## src/rtl/system_watchdog_pkg.sv

```systemverilog
// Shared types and sizing helpers for the system watchdog.
// Optional windowed mode is selected in the top with WATCHDOG_WINDOW_EN.
package system_watchdog_pkg;

    typedef enum logic [1:0] {
        ST_IDLE    = 2'd0,
        ST_ARMED   = 2'd1,
        ST_KICK    = 2'd2,
        ST_HOLDOFF = 2'd3
    } wd_state_t;

    // One counter serves the timeout, kick width and holdoff phases.
    function automatic int calc_cnt_w(input int timeout_c, input int kick_c, input int hold_c);
        int m;
        m = timeout_c;
        if (kick_c > m) m = kick_c;
        if (hold_c > m) m = hold_c;
        return $clog2(m + 1);
    endfunction

endpackage

```

## src/rtl/system_watchdog.sv

```systemverilog
// Heartbeat watchdog driving a multi-cycle kick into the system reset controller.
// Define WATCHDOG_WINDOW_EN to treat pets arriving before MIN_PET_CYCLES as a fault.
//
// state   | meaning
// IDLE    | disarmed, waiting for the first pet
// ARMED   | counting cycles since the last pet
// KICK    | kick output high, pulse width down-count
// HOLDOFF | system restarting, pets ignored
module system_watchdog
    import system_watchdog_pkg::*;
#(
    parameter int TIMEOUT_CYCLES = 1_000_000,
    parameter int KICK_CYCLES    = 4,
    parameter int HOLDOFF_CYCLES = 64,
    parameter int MIN_PET_CYCLES = 16,
    parameter int COUNT_W        = 8
) (
    input  logic               clk,
    input  logic               reset,
    input  logic               enable,
    input  logic               pet,
    input  logic               clear_status,
    output logic               kick,
    output logic               timeout_flag,
    output logic               early_pet_flag,
    output logic [COUNT_W-1:0] kick_count,
    output logic               armed
);

    localparam int CNT_W = calc_cnt_w(TIMEOUT_CYCLES, KICK_CYCLES, HOLDOFF_CYCLES);
    localparam logic [CNT_W-1:0] TO_LAST   = CNT_W'(TIMEOUT_CYCLES - 1);
    localparam logic [CNT_W-1:0] KICK_LOAD = CNT_W'(KICK_CYCLES - 1);
    localparam logic [CNT_W-1:0] HOLD_LOAD = CNT_W'(HOLDOFF_CYCLES - 1);
    localparam logic [CNT_W-1:0] EARLY_LIM = CNT_W'(MIN_PET_CYCLES - 1);
`ifdef WATCHDOG_WINDOW_EN
    localparam bit WINDOW_EN = 1'b1;
`else
    localparam bit WINDOW_EN = 1'b0;
`endif

    wd_state_t          r_state;
    wd_state_t          w_state_nxt;
    logic [CNT_W-1:0]   r_cnt;
    logic [CNT_W-1:0]   w_cnt_nxt;
    logic               r_kick;
    logic               r_armed;
    logic               r_timeout_flag;
    logic [COUNT_W-1:0] r_kick_count;
    logic               w_timeout;
    logic               w_early;
    logic               w_enter_kick;

    assign w_timeout = (r_state == ST_ARMED) && enable && !pet && (r_cnt == TO_LAST);
    assign w_early   = WINDOW_EN && (r_state == ST_ARMED) && enable && pet && (r_cnt < EARLY_LIM);

    always_ff @(posedge clk) begin
        if (reset) begin
            r_state <= ST_IDLE;
        end else begin
            r_state <= w_state_nxt;
        end
    end

    always_comb begin
        w_state_nxt = r_state;
        case (r_state)
            ST_IDLE:    if (enable && pet) w_state_nxt = ST_ARMED;
            ST_ARMED: begin
                if (!enable)                    w_state_nxt = ST_IDLE;
                else if (w_timeout || w_early)  w_state_nxt = ST_KICK;
            end
            ST_KICK:    if (r_cnt == '0) w_state_nxt = ST_HOLDOFF;
            ST_HOLDOFF: if (r_cnt == '0) w_state_nxt = ST_IDLE;
            default:    w_state_nxt = ST_IDLE;
        endcase
    end

    // The same counter is loaded with the phase length on entry to KICK and HOLDOFF.
    always_comb begin
        w_cnt_nxt    = '0;
        w_enter_kick = (r_state == ST_ARMED) && (w_state_nxt == ST_KICK);
        case (r_state)
            ST_ARMED: begin
                if (w_enter_kick)                             w_cnt_nxt = KICK_LOAD;
                else if (pet || (w_state_nxt != ST_ARMED))    w_cnt_nxt = '0;
                else                                          w_cnt_nxt = r_cnt + 1'b1;
            end
            ST_KICK:    w_cnt_nxt = (r_cnt == '0) ? HOLD_LOAD : r_cnt - 1'b1;
            ST_HOLDOFF: w_cnt_nxt = (r_cnt == '0) ? '0 : r_cnt - 1'b1;
            default:    w_cnt_nxt = '0;
        endcase
    end

    always_ff @(posedge clk) begin
        if (reset) begin
            r_cnt          <= '0;
            r_kick         <= 1'b0;
            r_armed        <= 1'b0;
            r_timeout_flag <= 1'b0;
            r_kick_count   <= '0;
        end else begin
            r_cnt          <= w_cnt_nxt;
            r_kick         <= (w_state_nxt == ST_KICK);
            r_armed        <= (w_state_nxt == ST_ARMED);
            r_timeout_flag <= w_timeout || (r_timeout_flag && !clear_status);
            if (w_enter_kick && (r_kick_count != '1)) begin
                r_kick_count <= r_kick_count + 1'b1;
            end
        end
    end

`ifdef WATCHDOG_WINDOW_EN
    logic r_early_flag;

    always_ff @(posedge clk) begin
        if (reset) begin
            r_early_flag <= 1'b0;
        end else begin
            r_early_flag <= w_early || (r_early_flag && !clear_status);
        end
    end

    assign early_pet_flag = r_early_flag;
`else
    assign early_pet_flag = 1'b0;
`endif

    assign kick         = r_kick;
    assign timeout_flag = r_timeout_flag;
    assign kick_count   = r_kick_count;
    assign armed        = r_armed;

endmodule

```

## config.mk

```make
export PLATFORM = ihp-sg13g2
export DESIGN_NAME = system_watchdog
export DESIGN_NICKNAME = d
export VERILOG_FILES = /design/src/rtl/system_watchdog_pkg.sv /design/src/rtl/system_watchdog.sv
export SDC_FILE = /design/constraint.sdc
export NUM_CORES = 1
export LEC_CHECK = 0
export BUFFER_PORTS_ARGS = -buffer_cell sg13g2_buf_4
export CELL_PAD_IN_SITES_DETAIL_PLACEMENT = 1
export CELL_PAD_IN_SITES_GLOBAL_PLACEMENT = 1
export CORE_MARGIN = 30
export CORE_UTILIZATION = 35
export DETAILED_ROUTE_END_ITERATION = 12
export GPL_ROUTABILITY_DRIVEN = 0
export MAX_ROUTING_LAYER = Metal4
export PLACE_DENSITY = 0.64
export SKIP_LAST_GASP = 1
export SYNTH_ARGS = -nofsm -noshare
export SYNTH_HDL_FRONTEND = slang
export SYNTH_SLANG_ARGS = --single-unit
export TNS_END_PERCENT = 20
```

## constraint.sdc

```tcl
create_clock -name clk -period 1.45 [get_ports clk]
set_input_delay 0.0725 -clock clk [delete_from_list [all_inputs] [get_ports clk]]
set_output_delay 0.0725 -clock clk [all_outputs]
set_load 0.05 [all_outputs]
```

Word-level counts from Yosys, hierarchy flattened
Index checks and enable logic that the tools add are counted.
{"block": "op_classes", "add_sub_neg": 3, "n_eq_ne": 8, "n_mux": 11, "reduce_logical": 13}
{"operator": "two-way mux 20 bit", "count": 4}
{"operator": "case mux 20 bit (3 select lines)", "count": 1}
{"operator": "adder 20 x 1 -> 20 bit, second input constant", "count": 1}
{"operator": "equality test 20 bit, second input constant", "count": 1}
{"operator": "logical NOT 20 bit", "count": 1}
{"operator": "subtractor 20 x 1 -> 20 bit, second input constant", "count": 1}
{"operator": "two-way mux 2 bit", "count": 5}
{"operator": "adder 8 x 1 -> 8 bit, second input constant", "count": 1}
{"operator": "!= test 8 bit, second input constant", "count": 1}
{"operator": "case mux 2 bit (4 select lines)", "count": 1}
{"operator": "logical AND 1 bit", "count": 7}
{"operator": "equality test 2 bit, second input constant", "count": 3}
{"operator": "equality test 2 x 1 -> 1 bit, second input constant", "count": 2}
{"operator": "logical NOT 1 bit", "count": 2}
{"operator": "logical NOT 2 bit", "count": 1}
{"operator": "logical OR 1 bit", "count": 2}
{"operator": "!= test 2 x 1 -> 1 bit, second input constant", "count": 1}
{"block": "totals", "register_bits": 33, "input_bits": 5, "out_inout_bits": 12, "wordCells": 41}

Longest topological paths before layout
Gate-level depths: netlist (run 1).
{"block": "logic_depth", "ltp_word": 12, "depth_mapped": 10, "depth_no_buf": 6}

Worst setup path before layout (run 1)
OpenSTA, ideal clock, no wires.
{"block": "synth_path", "kind": "register -> register", "startpoint": "register r_cnt[0]", "endpoint": "register r_cnt[18]", "arrival_ns": 1.335, "t_required_ns": 1.323, "setup_slack_ns": -0.012, "path_stages_with_launch": 8, "cell_sequence": "dfrbpq_1 > buf_16 > nor4_2 > nand4_1 > nor4_2 > nand3b_1 > a21o_1 > o21ai_1"}
{"block": "synth_via", "elab_chain_cells": 10, "word_cells_on_any_way": 19, "classes_between": "add/sub (2); eq/ne (3); mux (10); reduce/logical (4)"}
{"item": "start: declaration", "line_no": "system_watchdog.sv:43", "text": "logic [CNT_W-1:0] r_cnt;"}
{"item": "start signal: assignment", "line_no": "system_watchdog.sv:102", "text": "r_cnt <= w_cnt_nxt;"}
{"item": "equality test 20 bit", "line_no": "system_watchdog.sv:53", "text": "assign w_timeout = (r_state == ST_ARMED) && enable && !pet && (r_cnt == TO_LAST);"}
{"item": "logical AND 1 bit", "line_no": "system_watchdog.sv:53"}
{"item": "two-way mux 2 bit", "line_no": "system_watchdog.sv:70", "text": "else if (w_timeout || w_early) w_state_nxt = ST_KICK;"}
{"item": "two-way mux 2 bit", "line_no": "system_watchdog.sv:69", "text": "if (!enable) w_state_nxt = ST_IDLE;"}
{"item": "case mux 2 bit (4 select lines)", "line_no": "system_watchdog.sv:66", "text": "case (r_state)"}
{"item": "!= test 2 x 1 -> 1 bit", "line_no": "system_watchdog.sv:85", "text": "else if (pet || (w_state_nxt != ST_ARMED)) w_cnt_nxt = '0;"}
{"item": "logical OR 1 bit", "line_no": "system_watchdog.sv:85"}
{"item": "two-way mux 20 bit", "line_no": "system_watchdog.sv:85"}
{"item": "two-way mux 20 bit", "line_no": "system_watchdog.sv:84", "text": "if (w_enter_kick) w_cnt_nxt = KICK_LOAD;"}
{"item": "case mux 20 bit (3 select lines) (*)", "line_no": "system_watchdog.sv:82", "text": "case (r_state)"}
Every way passes the cells marked *; elsewhere a longest branch is shown, timed or not.
A chain may end at the register's enable or synchronous reset.

Worst setup path in the final report (run 1)
{"block": "layout_path", "startpoint": "register r_cnt[6]", "endpoint": "register r_cnt[10]"}
Same word-level chain as after synthesis.

==> run metrics, run 1 <==
status completed; later-pin clock latency in the skew report 0.23 ns; CTS root buffer buf_4; setup TNS 0 ns; Power per Cell Area 366 nW/µm²; Die W 168 µm; CP Class reg2reg; Crit Path Max Fanout 6; peak supply drop 4.31 mV; grt ovf 0; die height 168 µm; CP endpoint kind register; port bufs 15; global-route wire length before repair 15100 µm; WP depth 7; top_reg_cell synth dfrbpq_1; Post-Route WL 9420 µm; synthesis warning total 1; vias post-DR 2291; H-Tree Depth 3; Clock Tree Buf Depth 2; Distinct cells, synth 34; Mapped Area 4120 µm²; CTS tree built; largest net degree at the start of global routing 9; Synth top area share 0.393; pins over their fanout limit 0; Antenna Cells 0; hpwl dp 7480 µm; total CTS buffers 9; Comb pwr share 0.057; Non-Filler Instances 390; Slowest-stage cell, CP or4_1; core box area 11400 µm²; DRC violations left 0; crit-path leading delay family simple AND/OR/NAND/NOR gates; max-slew violation count 0; initial antenna violation count 0; syn_area_per_cell 14.1 µm²; Final Worst Setup Slack 0.0503 ns; HP Class in2reg; CP Data Required Time 1.56 ns; CP Cell Sequence or4_1 > nor3_1 > a21oi_1 > and2_1 > buf_1 > a22oi_1 > a21oi_1; antenna-violating nets left 0; GRT Overall Usage 0.0642; Least-Margin Pin Slew 0.271 ns; site row count 28; reg2reg path depth 7; leading area contributor after synthesis dfrbpq_1; Seq cells post-synth 33; Worst EP arrival 1.51 ns; IO Pins 17; Power Internal 0.00152 W; layout net count 390; Bufs and invs on worst path 1; CP dominant cell by count a21oi_1; Area contributors post-synth dfrbpq_1 (39%), a21oi_1 (6.2%), nand2_1 (5.1%); initial detailed-routing violation count 145; die area 28400 µm²; drt first pass iters 4; hold path depth 3; unrepaired setup endpoints after global routing yes; final hold violations 0; fin crit share 0.965; Well Taps 0; proportion of layout cells with a drive suffix above 1 0.128; critical path's largest stage delay 0.24 ns; Finish-stage setup viols 0; Post-Place Setup Slack 0.0343 ns; routed vias/inst 5.87; Clock power frac 0.266; fmax 0.714 GHz; max cap viols 0; Core Util, Final 0.439; P&R area growth vs syn 21.7%; synth cell count leaders dfrbpq_1 (33), nand2_1 (29), a21oi_1 (28), nor2_1 (26), inv_1 (21); clk slew on worst S/H paths 0.05 ns; placed cell areas 4720 µm²; Cells after Synth 293; Seq pwr share 0.677; DR WL/cell 24.2 µm; Worst Skew 0.00657 ns; Tmin final 1.40 ns; Placed Cells 370; slew margin rel. 0.892; Design Area, Final 5010 µm²; clk sinks 33; vias in the first global route 2391; CP startpoint kind register; sw power 0.000315 W; switching fraction of total power 0.172; leak pwr 379 nW; count leader, synth dfrbpq_1; Initial Utilization 0.360; register area share after synthesis 0.393
[layer usage]
layer	vias up	GRT usage	wire length [µm]
Metal5	-	-	0
Metal4	0	0	112
Metal3	17	0.0715	3960
Metal2	1055	0.119	5350
Metal1	1219	-	-
[sequential cells by signal, summed over array words and instances, names as in the netlist]
register,count
r_cnt,20
kick_count,8
r_state,2
armed,1
kick,1
timeout_flag,1
[placed cells by master (no fill, tap or decap), drive strengths merged, types with 15 or more instances in the layout]
cell type,Yosys,final
inv,21,28
nand3,16,16
dfrbpq,33,33
a21oi,29,29
tiehi,1,33
nor2,26,26
o21ai,15,15
nand2,29,29
nor3,15,15
buf,17,74
[worst min-delay path, cell delays in order]
cell and delay, ns:
buf_4 0.06, nand2b_1 0.06, a21oi_1 0.05
[repair_timing]
item,CTS,global route
setup endpoints to repair,0,27
hold endpoints to repair,0,2
hold buffers,0,1
gates resized for setup,0,18
setup buffers,0,3
[power groups by stage]
stage | combinational, W | sequential, W | clock (W)
2_1_floorplan | 0.0000678 | 0.00126 | 0
3_3_place_gp | 0.0000987 | 0.00126 | 0
3_5_place_dp | 0.000100 | 0.00126 | 0
4_1_cts | 0.000101 | 0.00124 | 0.000510
5_1_grt | 0.000117 | 0.00124 | 0.000548
6_report | 0.000104 | 0.00124 | 0.000488
[cell families after synthesis]
group | count (synthesis) | share of synthesized area
multiplexers | 1 | 0.00441
flip-flops | 33 | 0.393
AND/OR/NAND/NOR | 142 | 0.316
other | 2 | 0.00352
XOR/XNOR | 9 | 0.0317
buffers and inverters | 38 | 0.0802
AO/OA/AOI/OAI | 68 | 0.172
[through the flow]
step	hold slack, ns	power, W
floorplan	0.131	0.00133
global placement	0.244	0.00136
detailed placement	0.250	0.00136
finish	0.0585	0.00183
CTS	0.00657	0.00185
global route	0.0320	0.00191
[final timing paths]
path | startpoint | end | slack [ns]
setup / recovery | r_cnt[6]$_SDFF_PP0_ | r_cnt[10]$_SDFF_PP0_ | 0.05
hold / removal | clear_status | timeout_flag$_SDFF_PP0_ | 0.06
setup reg to reg | r_cnt[6]$_SDFF_PP0_ | r_cnt[10]$_SDFF_PP0_ | 0.05
hold reg to reg | timeout_flag$_SDFF_PP0_ | timeout_flag$_SDFF_PP0_ | 0.32
[area by class of cell]
type                            instances  area [µm²]
Multi-Input combinational cell        220        2220
Clock buffer                            9         131
Timing Repair Buffer                   66         646
Sequential cell                        33        1620
Tie cell                               34         247
Clock inverter                          7        38.1
Inverter                               21         114
Fill cell                             872        6420
(Power assumes the default switching activity.)
==> run 2, diff against run 1 <==
Settings changed: CAP_MARGIN from default to 20, PLACE_DENSITY 0.64 to 0.62.
Clock period 1.45 ns to 1.4 ns, I/O delays scaled along.
==> run 2 against run 1 <==
  * The run now ends with negative setup slack unresolved
  * Worst setup slack lost 0.077 ns
  * Sequential share of layout area down 0.60 points
  * Die area unchanged
  * Worst hold slack worse by 0.0085 ns
  * Flip-flop and latch count did not move
  * Combinational power up 8%
  * Critical path depth is the same
  * Via count fell by 1.6%
  * Critical path type unchanged
  * Highest routed layer unchanged
==> run metrics, run 2 (synthesized netlist as in run 1, its figures left out) <==
Worst EP arrival 1.55 ns; pins over their fanout limit 0; Bufs and invs on worst path 1; GRT Overall Usage 0.0640; Clock Tree Buf Depth 2; failing checks negative setup slack; fin crit share 1.02; CP Cell Sequence nor4_1 > and4_1 > a21oi_2 > buf_1 > a221oi_1 > a21oi_1 > and2_1; peak supply drop 4.73 mV; H-Tree Depth 3; routed vias/inst 5.55; Initial Utilization 0.360; CP endpoint kind register; die height 168 µm; R2R Path End r_cnt[9]$_SDFF_PP0_; Design Area, Final 5120 µm²; Min Hold Slack 0.0499 ns; clk sinks 33; largest net degree at the start of global routing 9; commonest non-fill, non-tap cell in the layout buf_1; initial antenna violation count 0; grt ovf 0; status complete, but fails checks; slew margin rel. 0.887; P&R area growth vs syn 24.3%; antenna-violating nets left 0; global-route wire length before repair 14900 µm; Worst Skew 0.00463 ns; vias in the first global route 2413; fmax 0.701 GHz; CP Class reg2reg; later-pin clock latency in the skew report 0.23 ns; CP Data Required Time 1.52 ns; Least-Margin Pin Slew 0.283 ns; setup slack, reg-to-reg -0.03 ns; hold worst-path end timeout_flag$_SDFF_PP0_; CTS tree built; IO Pins 17; total CTS buffers 9; Die W 168 µm; unrepaired setup endpoints after global routing yes; # fillers 855; drt first pass iters 6; most frequent cells in the layout buf_1 (52), tiehi (33), dfrbpq_1 (29); max cap viols 0; core box area 11400 µm²; crit-path leading delay family simple AND/OR/NAND/NOR gates; worst reg2reg path startpoint r_cnt[7]$_SDFF_PP0_; register area 1620 µm²; Final Worst Setup Slack -0.0263 ns; hpwl dp 7250 µm; Power per Cell Area 373 nW/µm²; max reg flops 20; Slowest-stage cell, CP nor4_1; port bufs 15; hold path depth 3; vias post-DR 2255; leak pwr 373 nW; CP startpoint kind register; critical path's largest stage delay 0.27 ns; CTS root buffer buf_4; DR WL/cell 22.8 µm; Finish-stage setup viols 3; area of the multi-input gates 2200 µm²; layout net count 406; Antenna Cells 0; Post-Route WL 9270 µm; die area 28400 µm²; placed cell areas 4790 µm²; setup TNS -0.0488 ns; reg2reg path depth 7; HP Class in2reg; Well Taps 0; initial detailed-routing violation count 92; Tmin final 1.43 ns; site row count 28; DRC violations left 0; hold path startpoint clear_status; proportion of layout cells with a drive suffix above 1 0.123; max-slew violation count 0; Reg with most FFs r_cnt; Crit Path Max Fanout 6; clk slew on worst S/H paths 0.04 ns; final hold violations 0
[run 2: timing repair]
item                                    4_1_cts  5_1_grt
setup buffers                                 4        5
hold buffers                                  1        1
resized for setup                             7        7
hold endpoints to repair                      2        1
pin swaps                                     1        9
cloned                                        0        0
endpoints found under the setup margin        9       33
[run 2: worst max path at each step]
stage,start,endpoint,slack [ns],cells past startpoint
after global routing,r_cnt[6]$_SDFF_PP0_,r_cnt[18]$_SDFF_PP0_,-0.16,8
final,r_cnt[7]$_SDFF_PP0_,r_cnt[9]$_SDFF_PP0_,-0.03,7
after floorplan,r_cnt[1]$_SDFF_PP0_,r_cnt[13]$_SDFF_PP0_,-0.02,9
after detailed placement,r_cnt[1]$_SDFF_PP0_,r_cnt[18]$_SDFF_PP0_,-0.08,7
after global placement,r_cnt[3]$_SDFF_PP0_,r_cnt[18]$_SDFF_PP0_,-0.04,7
after CTS,r_cnt[3]$_SDFF_PP0_,kick_count[2]$_SDFFE_PP0P_,-0.02,9
[run 2: layer usage]
metal   global-route usage  wire length, µm
Metal2               0.115             5070
Metal3              0.0743             4100
Metal4                   0              102
Metal5                   -                0
[run 2: worst reg2reg max path, stage delays in order (launching register included)]
cell and delay [ns]:
dfrbpq_1 0.22, nor4_1 0.27, and4_1 0.26, a21oi_2 0.08, buf_1 0.17, a221oi_1 0.18
a21oi_1 0.06, and2_1 0.08
[run 2: area by class of cell]
type,count,share of cell area
clock buffers,9,0.0255
clock inverters,7,0.00744
multi-input cells,220,0.431
inverters,21,0.0223
tie cells,34,0.0482
repair buffers,82,0.149
flip-flops and latches,33,0.317
[run 2: through the flow]
stage | cells | total power, W | utilization | worst slack, ns
2_1_floorplan | 325 | 0.00137 | - | -0.0155
3_3_place_gp | 379 | 0.00141 | 0.419 | -0.0437
3_5_place_dp | 379 | 0.00141 | 0.419 | -0.0846
4_1_cts | 400 | 0.00193 | 0.441 | -0.0204
5_1_grt | 406 | 0.00199 | 0.448 | -0.164
6_report | 406 | 0.00191 | 0.448 | -0.0263
[run 2: where the power goes]
part           switching, W  internal, W
combinational     0.0000673    0.0000448
clock              0.000262     0.000251
sequential       0.00000437      0.00128
total              0.000334      0.00158
